`src/rtl/core_mem_arbiter_if.sv`:
```
// core_mem_arbiter_if
//   Bundles the core-array and global-memory signals of core_mem_arbiter.
//   slave  : the arbiter's view (core requests in, memory requests out)
//   master : the surrounding die/testbench view (opposite directions)
//   Core-side vectors are packed per core: core i at [i*width +: width].
interface core_mem_arbiter_if #(
  parameter int unsigned NUM_CORES  = 4,
  parameter int unsigned addr_width = 32,
  parameter int unsigned data_width = 32
);
  logic [NUM_CORES-1:0]            core_rd_req;
  logic [NUM_CORES-1:0]            core_wr_req;
  logic [NUM_CORES*addr_width-1:0] core_addr;
  logic [NUM_CORES*data_width-1:0] core_wr_data;
  logic [data_width-1:0]           core_rd_data;
  logic [NUM_CORES-1:0]            core_busy;
  logic [NUM_CORES-1:0]            core_ack;
  logic                            mem_rd_req;
  logic                            mem_wr_req;
  logic [addr_width-1:0]           mem_addr;
  logic [data_width-1:0]           mem_wr_data;
  logic [data_width-1:0]           mem_rd_data;
  logic                            mem_busy;
  logic                            mem_ack;

  modport slave (
    input  core_rd_req, core_wr_req, core_addr, core_wr_data,
    output core_rd_data, core_busy, core_ack,
    output mem_rd_req, mem_wr_req, mem_addr, mem_wr_data,
    input  mem_rd_data, mem_busy, mem_ack
  );

  modport master (
    output core_rd_req, core_wr_req, core_addr, core_wr_data,
    input  core_rd_data, core_busy, core_ack,
    input  mem_rd_req, mem_wr_req, mem_addr, mem_wr_data,
    output mem_rd_data, mem_busy, mem_ack
  );
endinterface

```
`src/rtl/core_mem_arbiter.sv`:
```
// core_mem_arbiter
//   Shares one global-memory request port among NUM_CORES cores. Each core's
//   one-cycle rd/wr pulse is captured into a per-core buffer; buffered requests
//   are granted round-robin and issued one at a time (IDLE -> REQ -> WAIT).
// Ports
//   clk : clock, rising edge
//   rst : asynchronous active-low reset
//   bus : core_mem_arbiter_if.slave
//         core_rd_req/core_wr_req/core_addr/core_wr_data in, core_rd_data
//         (broadcast), core_busy (pending), core_ack (completion pulse) out;
//         mem_rd_req/mem_wr_req (1-cycle pulses), mem_addr, mem_wr_data out;
//         mem_rd_data, mem_busy (informational), mem_ack in.
module core_mem_arbiter #(
  parameter int unsigned NUM_CORES  = 4,
  parameter int unsigned addr_width = 32,
  parameter int unsigned data_width = 32
) (
  input  logic                    clk,
  input  logic                    rst,
  core_mem_arbiter_if.slave       bus
);
  localparam int unsigned GW = (NUM_CORES > 1) ? $clog2(NUM_CORES) : 1;

  typedef enum logic [1:0] {IDLE = 2'd0, REQ = 2'd1, WAIT = 2'd2} state_t;

  state_t                st, st_nxt;
  logic [NUM_CORES-1:0]  pend;
  logic [NUM_CORES-1:0]  op_buf;          // 1 = write
  logic [addr_width-1:0] addr_buf [NUM_CORES];
  logic [data_width-1:0] data_buf [NUM_CORES];
  logic [GW-1:0]         grant, last, pick;
  logic                  pick_valid;
  logic                  op_q;
  logic [addr_width-1:0] addr_q;
  logic [data_width-1:0] wdata_q;
  logic [NUM_CORES-1:0]  ack_vec;
  logic                  done;
  logic                  mem_busy_unused;

  assign mem_busy_unused = bus.mem_busy;
  // mem_ack only completes a transaction that is actually outstanding
  assign done = (st != IDLE) && bus.mem_ack;

  // Round-robin pick: first pending index after the last completed grant
  always_comb begin
    int unsigned idx;
    logic [GW-1:0] cand;
    idx        = 0;
    cand       = '0;
    pick       = last;
    pick_valid = 1'b0;
    for (int unsigned k = 1; k <= NUM_CORES; k++) begin
      idx  = (32'(last) + k) % NUM_CORES;
      cand = GW'(idx);
      if (!pick_valid && pend[cand]) begin
        pick       = cand;
        pick_valid = 1'b1;
      end
    end
  end

  // State register
  always_ff @(posedge clk or negedge rst) begin
    if (!rst) st <= IDLE;
    else      st <= st_nxt;
  end

  // Next-state logic
  always_comb begin
    st_nxt = st;
    case (st)
      IDLE:    if (pick_valid) st_nxt = REQ;
      REQ:     st_nxt = bus.mem_ack ? IDLE : WAIT;
      WAIT:    if (bus.mem_ack) st_nxt = IDLE;
      default: st_nxt = IDLE;
    endcase
  end

  // Outputs
  always_comb begin
    ack_vec = '0;
    if (done) ack_vec[grant] = 1'b1;
    bus.core_ack     = ack_vec;
    bus.core_busy    = pend;
    bus.core_rd_data = bus.mem_rd_data;
    bus.mem_rd_req   = (st == REQ) && !op_q;
    bus.mem_wr_req   = (st == REQ) && op_q;
    bus.mem_addr     = addr_q;
    bus.mem_wr_data  = wdata_q;
  end

  // Grant / in-flight request registers
  always_ff @(posedge clk or negedge rst) begin
    if (!rst) begin
      grant   <= '0;
      last    <= GW'(NUM_CORES - 1);
      op_q    <= 1'b0;
      addr_q  <= '0;
      wdata_q <= '0;
    end else begin
      if (st == IDLE && pick_valid) begin
        grant   <= pick;
        op_q    <= op_buf[pick];
        addr_q  <= addr_buf[pick];
        wdata_q <= data_buf[pick];
      end
      if (done) last <= grant;
    end
  end

  // Per-core capture. A new pulse in the core's own ack cycle takes priority
  // over the clear, so the buffer reloads and pend stays set.
  always_ff @(posedge clk or negedge rst) begin
    if (!rst) begin
      pend   <= '0;
      op_buf <= '0;
      for (int unsigned i = 0; i < NUM_CORES; i++) begin
        addr_buf[i] <= '0;
        data_buf[i] <= '0;
      end
    end else begin
      for (int unsigned i = 0; i < NUM_CORES; i++) begin
        if ((bus.core_rd_req[i] || bus.core_wr_req[i]) && (!pend[i] || ack_vec[i])) begin
          pend[i]     <= 1'b1;
          op_buf[i]   <= bus.core_wr_req[i];
          addr_buf[i] <= bus.core_addr[i*addr_width +: addr_width];
          data_buf[i] <= bus.core_wr_data[i*data_width +: data_width];
        end else if (ack_vec[i]) begin
          pend[i] <= 1'b0;
        end
      end
    end
  end
endmodule

```
`src/flat_wrapper.sv`:
```
// flat-port wrapper written by rule: the top's interface ports become plain ports
module core_mem_arbiter_flat 
#(
  parameter int unsigned NUM_CORES  = 4,
  parameter int unsigned addr_width = 32,
  parameter int unsigned data_width = 32
)
  (clk, rst, bus_core_rd_req, bus_core_wr_req, bus_core_addr, bus_core_wr_data, bus_core_rd_data, bus_core_busy, bus_core_ack, bus_mem_rd_req, bus_mem_wr_req, bus_mem_addr, bus_mem_wr_data, bus_mem_rd_data, bus_mem_busy, bus_mem_ack);
  core_mem_arbiter_if #(.NUM_CORES(NUM_CORES), .addr_width(addr_width), .data_width(data_width)) bus_i ();
  input  logic clk;
  input  logic rst;
  input wire logic [$bits(bus_i.core_rd_req)-1:0] bus_core_rd_req;
  input wire logic [$bits(bus_i.core_wr_req)-1:0] bus_core_wr_req;
  input wire logic [$bits(bus_i.core_addr)-1:0] bus_core_addr;
  input wire logic [$bits(bus_i.core_wr_data)-1:0] bus_core_wr_data;
  output wire logic [$bits(bus_i.core_rd_data)-1:0] bus_core_rd_data;
  output wire logic [$bits(bus_i.core_busy)-1:0] bus_core_busy;
  output wire logic [$bits(bus_i.core_ack)-1:0] bus_core_ack;
  output wire logic [$bits(bus_i.mem_rd_req)-1:0] bus_mem_rd_req;
  output wire logic [$bits(bus_i.mem_wr_req)-1:0] bus_mem_wr_req;
  output wire logic [$bits(bus_i.mem_addr)-1:0] bus_mem_addr;
  output wire logic [$bits(bus_i.mem_wr_data)-1:0] bus_mem_wr_data;
  input wire logic [$bits(bus_i.mem_rd_data)-1:0] bus_mem_rd_data;
  input wire logic [$bits(bus_i.mem_busy)-1:0] bus_mem_busy;
  input wire logic [$bits(bus_i.mem_ack)-1:0] bus_mem_ack;
  assign bus_i.core_rd_req = bus_core_rd_req;
  assign bus_i.core_wr_req = bus_core_wr_req;
  assign bus_i.core_addr = bus_core_addr;
  assign bus_i.core_wr_data = bus_core_wr_data;
  assign bus_core_rd_data = bus_i.core_rd_data;
  assign bus_core_busy = bus_i.core_busy;
  assign bus_core_ack = bus_i.core_ack;
  assign bus_mem_rd_req = bus_i.mem_rd_req;
  assign bus_mem_wr_req = bus_i.mem_wr_req;
  assign bus_mem_addr = bus_i.mem_addr;
  assign bus_mem_wr_data = bus_i.mem_wr_data;
  assign bus_i.mem_rd_data = bus_mem_rd_data;
  assign bus_i.mem_busy = bus_mem_busy;
  assign bus_i.mem_ack = bus_mem_ack;
  core_mem_arbiter #(.NUM_CORES(NUM_CORES), .addr_width(addr_width), .data_width(data_width)) u_core (.clk(clk), .rst(rst), .bus(bus_i));
endmodule
```
`config.mk`:
```
export PLATFORM = ihp-sg13g2
export DESIGN_NAME = core_mem_arbiter_flat
export DESIGN_NICKNAME = d
export VERILOG_FILES = /design/src/rtl/core_mem_arbiter_if.sv /design/src/rtl/core_mem_arbiter.sv /design/src/flat_wrapper.sv
export SDC_FILE = /design/constraint.sdc
export NUM_CORES = 1
export LEC_CHECK = 0
export ABC_AREA = 1
export BUFFER_PORTS_ARGS = -buffer_cell sg13g2_buf_1
export CAP_MARGIN = 25
export CORE_AREA = 18 18 273 276
export DETAILED_ROUTE_END_ITERATION = 6
export DIE_AREA = 0 0 291 294
export PLACE_DENSITY = 0.78
export SYNTH_ARGS = -nofsm -noshare
export SYNTH_HDL_FRONTEND = slang
export SYNTH_SLANG_ARGS = --single-unit
```
`constraint.sdc`:
```
create_clock -name clk -period 1.95 [get_ports clk]
set_clock_uncertainty 0.15 [all_clocks]
set_input_delay 0.0975 -clock clk [delete_from_list [all_inputs] [get_ports clk]]
set_output_delay 0.0975 -clock clk [all_outputs]
set_load 0.02 [all_outputs]
```
== Word-level counts from Yosys, hierarchy flattened ==
Cells that the tools add are included.
Cells by class
  $add $sub $neg: 4
  magnitude comparators: 8
  equal/unequal tests: 4
  multiplexer cells: 39
  bitwise logic cells: 1
  reduce and logical (&&, ||, !) cells: 35
Operators with widths (number)
  $bmux W32 S2: 2
  $mux W32: 4
  $lt A2 B3 Y1 const B: 6
  $mux W1: 18
  $mux W2: 7
  $logic_and A1 B1 Y1: 12
  $bmux W1 S2: 5
  $reduce_bool A2 Y1: 5
  $logic_not A1 Y1: 8
  $logic_or A1 B1 Y1: 8
  $pmux W2 S3: 1
  $add A2 B1 Y2 const B: 2
  $add A2 B2 Y2 const B: 2
  $mux W4: 1
  $ge A3 B3 Y1 const B: 1
  $not A2 Y3: 1
  $demux W1 S2: 1
  $eq A2 B1 Y1 const B: 1
  $eq A2 B2 Y1 const B: 1
  $ge A2 B1 Y1 const B: 1
  $logic_not A2 Y1: 1
  $ne A2 B1 Y1 const B: 1
  $ne A2 B2 Y1 const B: 1
  $reduce_and A2 Y1: 1
Storage, ports and cells
  register bits after elaboration: 335
  bits of input ports: 300
  output and inout port bits: 106
  logic and storage cells: 113

== Longest topological paths before layout ==
Gate-level depths: netlist of run 1.
  word-level depth: 17
  mapped depth: 16
  gate-level depth less buffers: 13

== Least setup slack after synthesis of run 1 ==
Ideal clock, no wire load.
  kind: register -> register
  from: register u_core.last[0]
  to: register u_core.addr_q[22] (netlist: u_core.bus.mem_addr[22])
  arrival time: 1.207 ns
  required time: 1.681 ns
  path slack: 0.473 ns
  stages on the path, launching flop included: 17
  path buffers: 4
  path through: dfrbpq_1 buf_16 nand2_2 inv_1 nor2_2 nand2_2 inv_1 o21ai_1 nand2_1 nand2_2 buf_8 buf_16 buf_4 nand2_1 o21ai_1 nand2_1 nand3_1
Between the ends
  cells in the longest elaborated chain, start to end: 17
  elaborated cells on any way between the ends: 31
  classes of those cells: 4 x add/sub; 19 x mux; 1 x bitwise; 7 x reduce/logical
RTL lines
  start, declared: line core_mem_arbiter.sv:31  | logic [GW-1:0] grant, last, pick;
  start signal, assigned: line core_mem_arbiter.sv:96  | last <= GW'(NUM_CORES - 1);
  start signal, assigned: line core_mem_arbiter.sv:107  | if (done) last <= grant;
  $add A2 B1 Y2: line core_mem_arbiter.sv:53  | idx = (32'(last) + k) % NUM_CORES;
  $bmux W1 S2: line core_mem_arbiter.sv:55  | if (!pick_valid && pend[cand]) begin
  $mux W1 (not written as such): line core_mem_arbiter.sv:55
  $mux W1: line core_mem_arbiter.sv:55
  $logic_not A1 Y1: line core_mem_arbiter.sv:55
  $logic_and A1 B1 Y1: line core_mem_arbiter.sv:55
  $mux W1: line core_mem_arbiter.sv:55
  $logic_not A1 Y1: line core_mem_arbiter.sv:55
  $logic_and A1 B1 Y1: line core_mem_arbiter.sv:55
  $mux W1: line core_mem_arbiter.sv:55
  $logic_not A1 Y1: line core_mem_arbiter.sv:55
  $logic_and A1 B1 Y1: line core_mem_arbiter.sv:55
  $mux W2: line core_mem_arbiter.sv:55
  $not A2 Y3 (not written as such): line core_mem_arbiter.sv:104  | addr_q <= addr_buf[pick];
  $bmux W32 S2: line core_mem_arbiter.sv:104
  $mux W32 (not written as such) (2 in a row): line core_mem_arbiter.sv:104
  end signal, assigned: line core_mem_arbiter.sv:104
  end, declared: line core_mem_arbiter.sv:34  | logic [addr_width-1:0] addr_q;
Several ways; a longest one is shown, not always the timed one. The select of a mux whose other input is x is not followed.
A chain may end at the register's enable or synchronous reset.

== Worst setup path in the final report of run 1 ==
  from: register u_core.st[1]
  to: register u_core.data_buf[65] in the netlist's numbering
Between the ends
  cells in the longest elaborated chain, start to end: 5
RTL lines
  start, declared: line core_mem_arbiter.sv:26  | state_t st, st_nxt;
  start signal, assigned: line core_mem_arbiter.sv:65  | else st <= st_nxt;
  $reduce_bool A2 Y1: line core_mem_arbiter.sv:42  | assign done = (st != IDLE) && bus.mem_ack;
  $logic_and A1 B1 Y1: line core_mem_arbiter.sv:42
  $mux W4: line core_mem_arbiter.sv:82  | if (done) ack_vec[grant] = 1'b1;
  $logic_or A1 B1 Y1: line core_mem_arbiter.sv:123  | if ((bus.core_rd_req[i] || bus.core_wr_req[i]) && (!pend[i] || ack_vec[i])) begin
  $logic_and A1 B1 Y1: line core_mem_arbiter.sv:123
  end signal, assigned by index: line core_mem_arbiter.sv:127  | data_buf[i] <= bus.core_wr_data[i*data_width +: data_width];
  end, declared: line core_mem_arbiter.sv:30  | logic [data_width-1:0] data_buf [NUM_CORES];
Every way passes these cells.

==> results summary, run 1 <==
The flow ran to the end, and the final reports show no timing, DRC or antenna violations. The worst setup path is captured at a register. Setup repair after global routing left no endpoint under its margin.

The signal on the critical path passes through nor2_1 > nor2b_2 > nand2_1 > o21ai_1 > o21ai_1 > buf_4 > buf_1 > buf_1 > nor2_1 > a21oi_1. The largest individual stage delay along the critical path comes from the cell sg13g2_dfrbpq_1. The headroom to the max-slew limit is 0.883.

The die covers 85600 um2. In the global route stage, Metal2 resource usage came out at 0.309. The worst hold path passes through 5 cells. Metal2 is the most crowded layer. The number of register bits inferred by synthesis came out at 335. The area of the mapped netlist is 28800 um2. The initial DRC count is 1267.

For the pin with the worst max-slew slack, the measured transition is 0.293 ns. The initial antenna violation count is 0. The wire-length estimate of the detail-placed layout is 52.8 mm. The tapcell count is 0. Of the total synthesized cell area, the portion taken by AND, OR, NAND and NOR gates is 0.196. The pre-antenna-repair detailed-routing pass consisted of 4 iterations. The total of warnings raised by yosys is 1. The clock latency on the worst-skew pair came out at 0.33 ns. Row generation in the floorplan step produced 68 rows.

Using the TritonRoute via totals, the vias-per-cell ratio works out to 6.18. The area of all placed cells without fillers came out at 38400 um2. From left edge to right edge, the die measures 291 um. The biggest fanout along the worst timing path came out at 8. In this run the vertical extent of the chip is 294 um. At the end of the flow, the number of nets in the layout was 2733. After filler insertion, the fill cell instance count of the layout stands at 3117. After layout, the minimum clock period comes to 1.83 ns. The CTS sink count came out at 335.

The worst register-to-register path ends at u_core.data_buf[65]. In this run, CTS created clock tree buffers numbering 51. The number of distinct library cells after synthesis is 27. The total overflow left after global routing is 0. No sink is reached through more buffers than the 3 on the longest clock path. The starting utilization of the core area is 0.441.

The cell type group with the largest total delay on the critical path is simple AND/OR/NAND/NOR gates. The largest net degree at the start of global routing came out at 9. The required time at the endpoint of the critical path came out at 1.99 ns.

The count of final max-slew check failures came out at 0. The fraction of final layout cells with drive strength greater than 1 is 0.0710. The first-pass GRT wire length is 116 mm.

The number of max-fanout violations in the final report came to 0. The depth of the CTS H-tree is 3. The final number of hold-violating endpoints is 0.

On the worst path, the slowest cell contributes a delay of 0.20 ns. The nature of the critical path startpoint is a register. The average wire per cell in the routed design is 32.6 um. The remaining number of nets flagged by the antenna check after routing came out at 0. The final routed wirelength across all metal layers is 79.6 mm.

The post-synthesis net count came out at 1978. The cell area after placement is 31700 um2. The compound-gate portion of the synthesized area is 0.0711. The total number of vias is 15076.

The number of buffers and inverters on the critical path is 3. The critical path arrival came out at 1.87 ns. The startpoint identified for the worst hold timing path is bus_core_rd_req[1]. The post-synthesis area per instance came out at 17.2 um2. The synthesis-to-layout area growth is 33.3%. The number of global-route vias before repair came out at 14889. The Metal3 usage came out at 0.164. The number of placed I/O pins came out at 406. The share of the clock period used by the worst path is 0.938. The portion of netlist area occupied by mux cells is 0.0692.

The clock-pin slew reported for the worst setup and hold paths after clock tree synthesis is 0.03 ns. The number of endpoints failing setup at the final stage is 0. The worst hold path terminates at u_core.addr_buf[84]. By area, the combinational part of the netlist is dominated by simple AND/OR/NAND/NOR gates. The antenna cell count came out at 0. The final hold slack is 0.0314 ns. The CTS tree is done. The number of port buffers came out at 340. The portion of the post-synthesis area used by sequential elements is 0.569. After detailed routing, the number of remaining DRC violations is 0. The worst register-to-register path begins at u_core.st[1]. The gate count after technology mapping came out at 1678. Of the total synthesized cell area, the portion taken by XOR and XNOR cells is 0.00101. The post-route setup TNS came out at 0 ns. The tool flagged a number of max-cap violations equal to 0. The placeable core region came out at 65400 um2. The worst hold path belongs to the class in2reg. The setup slack on the worst flop-to-flop path came out at 0.12 ns. Measured in cells, the most critical reg-to-reg path has a length of 10. The final cell utilization of the core came out at 0.588.

The critical path is of the reg2reg type. The overall global routing resource usage is 0.119. Static timing analysis puts the maximum clock frequency at 547 MHz. At the end of routability-driven placement, the weighted congestion stood at 0.588. The Metal4 track demand over resource came out at 0.0215. Clock tree synthesis selected as its root buffer the cell sg13g2_buf_8.
## routing by layer
layer | routed length, um | part of all wire | vias up
Metal2 | 41200 | 0.52 | 7150
Metal4 | 7370 | 0.093 | 2
Metal1 | - | - | 7130
Metal3 | 31000 | 0.39 | 794
Metal5 | 5 | 0.000063 | -
## layout make-up
cell class                 count  area, um2  share of cell area
sequential                   335      16400               0.427
multi-input combinational   1042       9720               0.253
timing repair buffer         839       9000               0.234
clock buffer                  57       2390              0.0622
inverter                     164        900              0.0234
clock inverter                 1       5.44            0.000142
## synth_stat cells
cell type,instances,area [um2]
sg13g2_xnor2_1,1,14.5
sg13g2_a21oi_2,1,14.5
sg13g2_nand2_2,16,174
sg13g2_dfrbpq_1,335,16400
sg13g2_inv_1,162,882
sg13g2_buf_2,36,327
sg13g2_nor2b_1,1,9.07
sg13g2_xor2_1,1,14.5
sg13g2_buf_4,24,348
sg13g2_a21oi_1,152,1380
sg13g2_inv_4,1,10.9
sg13g2_buf_8,21,495
sg13g2_nand2b_1,35,318
sg13g2_nand4_1,1,10.9
sg13g2_nor3_1,3,27.2
sg13g2_nor2_1,160,1160
sg13g2_nand2b_2,15,218
sg13g2_nand2_1,325,2360
sg13g2_nor2_2,7,76.2
sg13g2_buf_1,50,363
sg13g2_o21ai_1,71,644
sg13g2_inv_2,1,7.26
sg13g2_mux2_1,110,2000
sg13g2_a21o_1,1,12.7
sg13g2_nor2b_2,2,25.4
sg13g2_buf_16,6,272
sg13g2_nand3_1,140,1270
## tightest hold or removal path, delay by kind of cell
kind / cells / cell delay, ns
and+or+nand+nor: 1 / 0.05
AOI/OAI and AO/OA: 2 / 0.14
buffers and inverters: 2 / 0.17
## metrics by stage
step | cells | worst slack, ns
2_1_floorplan | 1678 | 0.473
3_3_place_gp | 2117 | 0.135
3_5_place_dp | 2117 | 0.0525
4_1_cts | 2437 | 0.0103
5_1_grt | 2438 | 0.00479
6_report | 2438 | 0.121
## cells by family (layout without fill, tap and decap cells)
logic type	Yosys count	after routing
buf+inv	301	1061
flops	335	335
compound gates	225	225
mux	110	110
simple gates	705	705
xor+xnor	2	2
## how the worst max path moves through the flow
stage                              start                         to  slack [ns]  cells after the start
final                       u_core.st[1]        u_core.data_buf[65]        0.12                     10
after global routing        u_core.st[1]        u_core.addr_buf[90]       0.005                     10
after CTS                 u_core.last[0]    u_core.bus.mem_addr[26]        0.01                     12
after detailed placement  u_core.last[0]    u_core.bus.mem_addr[19]        0.05                     13
after global placement    u_core.last[0]  u_core.bus.mem_wr_data[4]        0.14                     16
after floorplan           u_core.last[0]    u_core.bus.mem_addr[22]        0.47                     16
## layout by cell type (no fill, tap or decap), types with 2 or more instances in the layout
cell type	count
sg13g2_a21oi_1	152
sg13g2_buf_1	505
sg13g2_buf_16	48
sg13g2_buf_2	38
sg13g2_buf_4	10
sg13g2_buf_8	33
sg13g2_dfrbpq_1	334
sg13g2_dlygate4sd3_1	262
sg13g2_inv_1	163
sg13g2_mux2_1	110
sg13g2_nand2_1	325
sg13g2_nand2_2	16
sg13g2_nand2b_1	35
sg13g2_nand2b_2	15
sg13g2_nand3_1	140
sg13g2_nor2_1	160
sg13g2_nor2_2	7
sg13g2_nor2b_2	2
sg13g2_nor3_1	3
sg13g2_o21ai_1	71
## repair_timing
item                                    4_1_cts  5_1_grt
hold endpoints to repair                    264        0
setup buffers                                 0        1
endpoints found under the setup margin        0       65
hold buffers                                262        0
gates resized for setup                       0       10
## flip-flops by register name, summed over array words and instances (netlist names)
register / cells
u_core.bus.core_busy: 4
u_core.st: 2
u_core.data_buf: 128
u_core.grant: 2
u_core.addr_buf: 128
u_core.op_q: 1
u_core.bus.mem_wr_data: 32
u_core.last: 2
u_core.op_buf: 4
u_core.bus.mem_addr: 32
Power of run 1 is left out: the tool's default activity adds up to more than one toggle a clock period on the data nets, which glitch-free logic cannot reach.
==> run 2: changes to the inputs <==
--- a/config.mk
+++ b/config.mk
@@ -12,6 +12,7 @@
 export DETAILED_ROUTE_END_ITERATION = 6
 export DIE_AREA = 0 0 291 294
 export PLACE_DENSITY = 0.78
+export REMOVE_ABC_BUFFERS = 1
 export SYNTH_ARGS = -nofsm -noshare
 export SYNTH_HDL_FRONTEND = slang
 export SYNTH_SLANG_ARGS = --single-unit
==> run 2 against run 1 <==
Global-route usage grew 0.17 points. Non-clock buffer count up 9. Worst hold slack improved by 0.014 ns. Critical path depth rose by 5. Setup slack better by 0.0023 ns. Fmax is 0.13% higher. Count of clock-buffer cells in the layout is the same. Design area is 0.15% higher. Sequential cell count did not move. Sequential share of layout area fell by 0.053 points.
==> results summary, run 2 (synthesis results as in run 1) <==
The remaining number of nets flagged by the antenna check after routing is 0. In the global route stage, Metal2 resource usage came out at 0.311. The final routed wirelength across all metal layers is 80.3 mm.

The maximum buffer depth of the clock tree is 3. The number of max-fanout violations in the final report came out at 0. The time the worst path needs with I/O delays and setup came out at 1.83 ns. The clock-pin slew reported for the worst setup and hold paths after clock tree synthesis came out at 0.03 ns. The final net count is 2742.

For the pin with the worst max-slew slack, the measured transition is 0.276 ns. In the layout the commonest cells are sg13g2_buf_1, sg13g2_dfrbpq_1, sg13g2_nand2_1. The tree is rooted in a sg13g2_buf_8.

For this run, global-route usage on Metal4 was measured as 0.0223. Entering global routing, the biggest net connects 9 pins. Summing all multi-input logic gate instances after layout gives 9730 um2. The total number of vias came out at 15029.

The placeable core region came out at 65400 um2. The largest registers in the layout are u_core.addr_buf (128), u_core.data_buf (128). The number of placement rows is 68. The post-route setup TNS came out at 0 ns.

The number of buffers created by CTS came out at 51. The count of final max-slew check failures is 0. In this run the tightest slew margin relative to its limit is 0.890. The initial DRC count came out at 1192. TritonCTS built the clock tree. The number of placed I/O pins is 406.

The tightest min-delay check is of the in2out type. In the global route stage, overall resource usage came out at 0.121. The wire-length estimate of the detail-placed layout is 53.3 mm. From synthesis to final layout, the design area changed by 33.5%.

The highest achievable clock rate is 547 MHz. From bottom edge to top edge, the die measures 294 um. The number of endpoints failing setup at the final stage came out at 0. The required time at the endpoint of the critical path is 2.01 ns. Fill cells in the final layout number 3101.

The biggest fanout along the worst timing path came out at 8. The average vias per placed instance came out at 6.14. Leaving out fill and tap cells, the most frequent cell in the layout is sg13g2_buf_1. The depth of the worst register-to-register path is 15. The final number of hold-violating endpoints was 0. The type of the worst setup path is reg2reg. The number of global-route vias before repair is 14994. Summed over all layers, the global routing overflow is 0. After detailed routing, the wire length on Metal2 is 41.0 mm. Before antenna repair, the detailed router went through 5 iterations. The global routing stage identified its most utilized layer as Metal2. The average wire per cell in the routed design came out at 32.8 um. The number of cells on the worst hold path is 0.

The combined flip-flop and latch cell area came out at 16400 um2. The initial antenna violation count came out at 0. The type of destination of the critical path is a register. The number of port buffers is 340. The CTS sink count came out at 335. In the global route stage, Metal3 resource usage came out at 0.168. The total die area is 85600 um2. The run finished with clean final reports. The share of the clock period used by the worst path came out at 0.937. The antenna cell count came out at 0.

The starting utilization of the core area is 0.441. The fraction of final layout cells with drive strength greater than 1 is 0.0756. The depth of the CTS H-tree is 3. The detailed-route DRC error count came out at 0. The placer's final routability congestion estimate is 0.577.

Across the run, the number of max-cap violations was 0. The critical path arrival is 1.88 ns. The wire length on Metal4 came out at 7.69 mm. The first global-routing pass estimated 118 mm of wire. The x dimension of the die is 291 um. The tapcell count is 0.

Detailed routing placed a total of 31.5 mm of wire on Metal3. The clock latency on the worst-skew pair is 0.32 ns. The worst setup path is launched from a register.
-- run 2: cell types whose count changed in the layout (fill, tap and decap cells not counted), sizes merged --
cell,previous run,this run
dlygate4sd3,262,261
buf,634,644
-- run 2: repair_timing --
item | in CTS | in global routing
hold endpoints to repair | 263 | 0
endpoints found under the setup margin | 0 | 57
setup buffers | 0 | 4
resized for setup | 0 | 13
hold buffers | 261 | 0
-- run 2: per-stage QoR --
stage | worst slack, ns | util | hold slack, ns | cell area, um2 | std cells
final | 0.123 | 0.589 | 0.0453 | 38500 | 2447
after global routing | -0.0422 | 0.589 | 0.0394 | 38500 | 2447
after CTS | 0.000461 | 0.588 | 0.0287 | 38400 | 2443
after detailed placement | 0.0281 | 0.486 | 0.0461 | 31800 | 2124
after global placement | 0.0837 | 0.486 | 0.0461 | 31800 | 2124
after floorplan | -1.60 | - | 0.0445 | 27000 | 1541
-- run 2: routing by layer --
metal	share of wire	vias up
Metal3	0.39	824
Metal2	0.51	7046
Metal1	-	7149
Metal5	0.00093	-
Metal4	0.096	10
-- run 2: cell type report --
cell class	count	area share
Timing Repair Buffer	848	0.235
Sequential cell	335	0.427
Clock inverter	1	0.000141
Inverter	164	0.0234
Clock buffer	57	0.0621
Multi-Input combinational cell	1042	0.253
-- run 2: final timing paths --
path	from	endpoint	slack, ns
max	u_core.last[0]	u_core.bus.mem_wr_data[20]	0.12
max reg2reg	u_core.last[0]	u_core.bus.mem_wr_data[20]	0.12
min in group asynchronous	rst	u_core.data_buf[81]	0.10
min reg2reg	u_core.addr_buf[111]	u_core.addr_buf[111]	0.14
min	bus_mem_rd_data[16]	bus_core_rd_data[16]	0.05
max in group asynchronous	rst	u_core.addr_buf[92]	1.00
-- run 2: critical path, stage by stage (launching register included) --
cell             delay, ns
sg13g2_dfrbpq_2       0.21
sg13g2_buf_1          0.10
sg13g2_nand2_2        0.06
sg13g2_a21oi_1        0.14
sg13g2_nor2_1         0.09
sg13g2_a21oi_2        0.08
sg13g2_buf_1          0.10
sg13g2_nand2_1        0.06
sg13g2_nand2_2        0.09
sg13g2_buf_8          0.11
sg13g2_buf_8          0.09
sg13g2_buf_1          0.13
sg13g2_nand2_1        0.10
sg13g2_o21ai_1        0.06
sg13g2_nand2_1        0.08
sg13g2_nand3_1        0.05
Power of run 2 is left out for the same reason.
==> run 3: changes to the inputs <==
==> constraint.sdc (replaced) <==
create_clock -name clk -period 1.95 [get_ports clk]
set_clock_uncertainty 0.15 [all_clocks]
set_input_delay 0.195 -clock clk [delete_from_list [all_inputs] [get_ports clk]]
set_output_delay 0.195 -clock clk [all_outputs]
set_load 0.02 [all_outputs]
==> run 3 against run 2 <==
Critical path depth unchanged. Global-route usage is 0.20 points lower. Setup slack improved by 0.0059 ns. Register-to-register slack about the same. Highest routed layer unchanged.
==> results summary, run 3 (synthesis results as in run 1) <==
The flow ran to the end, and the final reports show no timing, DRC or antenna violations. The synthesis-to-layout area growth came out at 33.4%. The die outline height came out at 294 um. In this run the critical register-to-register path is launched from u_core.last[0]. TritonCTS built the clock tree. For this block, the via count after detailed routing is 15046. The largest registers in the layout are u_core.addr_buf (128), u_core.data_buf (128).

The count of final max-slew check failures is 0. The number of placed I/O pins came out at 406. The first global-routing pass estimated 116 mm of wire.

The x dimension of the die came out at 291 um. Measured in cells, the most critical reg-to-reg path has a length of 15. Across every metal layer, demand over resource in global routing totals 0.119. The cell area after placement is 31800 um2.

The path category of the worst min-delay check is in2async. The core region is 65400 um2. The critical path is of the reg2reg type. The setup slack on the worst flop-to-flop path is 0.13 ns. The number of port buffers is 340. In this run the number of H-tree levels came out at 3.

The area of all placed cells without fillers is 38500 um2. Along the worst path, the maximum fanout reaches 8. The critical path arrival came out at 1.86 ns. The routed design uses 31.3 mm of Metal3 wire. The clock latency on the worst-skew pair is 0.33 ns. The starting utilization of the core area is 0.441. Timing analysis after detailed placement gives a worst setup slack of -0.0397 ns. Counting every sink on the clock net gives 335. The max-capacitance violation count came out at 0. At the pin with the least slew margin, the transition time is 0.282 ns. The final net count came out at 2734. The final routed wirelength across all metal layers came out at 79.6 mm. The number of placement rows is 68. The layout filler cell count is 3115.

Entering global routing, the biggest net connects 9 pins. The capture point of the worst reg-to-reg path is u_core.bus.mem_wr_data[16]. The share of the clock period used by the worst path is 0.934. In the layout the commonest cells are sg13g2_buf_1, sg13g2_dfrbpq_1, sg13g2_nand2_1. The maximum buffer depth of the clock tree came out at 3.

For this block, wires on Metal2 add up to 40.9 mm. STA classifies the critical path endpoint as a register. The nature of the critical path startpoint is a register. The final hold slack came out at 0.138 ns. For this run, the top clock speed supported by timing is 549 MHz. In this run, CTS created clock tree buffers numbering 51. Detailed routing placed a total of 7.37 mm of wire on Metal4. Subtracting the final worst setup slack from the clock period gives 1.82 ns. Clock-pin slew was measured on the worst setup and hold paths at 0.03 ns. The number of global-route vias before repair came to 14759. The initial antenna violation count came to 0. The detailed-router iteration count before antenna repair came out at 5. The final worst setup slack is 0.129 ns. The total die area is 85600 um2. The number of endpoints failing setup at the final stage came out at 0.

The number of max-fanout violations in the final report was 0. The placer's final routability congestion estimate is 0.573. Data on the critical path is required at its endpoint by 1.99 ns. The detailed-route DRC error count came out at 0.

In this run the tightest slew margin relative to its limit is 0.887. The number of antenna diodes in the final layout is 0. The fraction of final layout cells with drive strength greater than 1 came out at 0.0775. The cell sitting at the root of the clock tree is a sg13g2_buf_8. The final number of hold-violating endpoints is 0. The average vias per placed instance is 6.17. For this floorplan the total number of well-tap instances is 0. Once detail routing completed, the nets flagged for antenna violations numbered 0.

Summed over all nets, the half-perimeter wirelength after detailed placement is 52.5 mm. The final global-route overflow total came out at 0. After detailed routing, the average wire length per cell comes to 32.6 um. In this run, the number of DRC markers left after iteration 0 of detailed routing was 1299.

The library cell used most frequently in the layout, excluding fill and tap cells, is sg13g2_buf_1.
[run 3: cell count changes in the layout (fill, tap and decap cells not counted), sizes merged]
cell and change:
buf -8
[run 3: worst max-delay path by stage]
stage	from	to
after floorplan	bus_core_rd_req[1]	u_core.data_buf[66]
after global placement	u_core.last[0]	u_core.bus.mem_wr_data[11]
after detailed placement	u_core.last[0]	u_core.bus.mem_wr_data[16]
after CTS	u_core.last[0]	u_core.bus.mem_wr_data[16]
after global routing	u_core.last[0]	u_core.bus.mem_wr_data[16]
final	u_core.last[0]	u_core.bus.mem_wr_data[16]
[run 3: metal layers]
| layer | track usage | share of wire | vias to the layer above |
|---|---|---|---|
| Metal5 | 0 | 0.0017 | - |
| Metal4 | 0.0188 | 0.093 | 16 |
| Metal3 | 0.163 | 0.39 | 864 |
| Metal2 | 0.312 | 0.51 | 7039 |
| Metal1 | - | - | 7127 |
[run 3: stage by stage]
| stage | utilization | instances | TNS (ns) |
|---|---|---|---|
| after floorplan | - | 1541 | -480.94 |
| after global placement | 0.486 | 2118 | 0 |
| after detailed placement | 0.486 | 2119 | -0.123 |
| after CTS | 0.588 | 2438 | 0 |
| after global routing | 0.588 | 2439 | -0.0107 |
| final | 0.588 | 2439 | 0 |
[run 3: area by class of cell]
cell class,instances,area [um2],share of cell area
Sequential cell,335,16400,0.427
Clock inverter,1,5.44,0.000141
Multi-Input combinational cell,1042,9730,0.253
Timing Repair Buffer,840,9030,0.235
Clock buffer,57,2390,0.0621
Inverter,164,900,0.0234
[run 3: timing repair]
| action | 4_1_cts | 5_1_grt |
|---|---|---|
| gates resized for setup | 1 | 12 |
| hold buffers | 261 | 0 |
| endpoints found under the setup margin | 5 | 33 |
| hold endpoints to repair | 261 | 0 |
| setup buffers | 0 | 1 |
[run 3: critical path, stage by stage, from the launching register on]
cell and delay [ns]:
sg13g2_dfrbpq_2 0.25, sg13g2_buf_8 0.11, sg13g2_nor2_2 0.04, sg13g2_nor3_1 0.12, sg13g2_nor2_1 0.09, sg13g2_a21oi_2 0.08, sg13g2_buf_1 0.10, sg13g2_nand2_1 0.06
sg13g2_nand2_2 0.06, sg13g2_buf_4 0.13, sg13g2_buf_8 0.10, sg13g2_buf_8 0.07, sg13g2_buf_2 0.12, sg13g2_nand2_1 0.08, sg13g2_nand3_1 0.06, sg13g2_nand3_1 0.07
Power of run 3 is left out for the same reason.
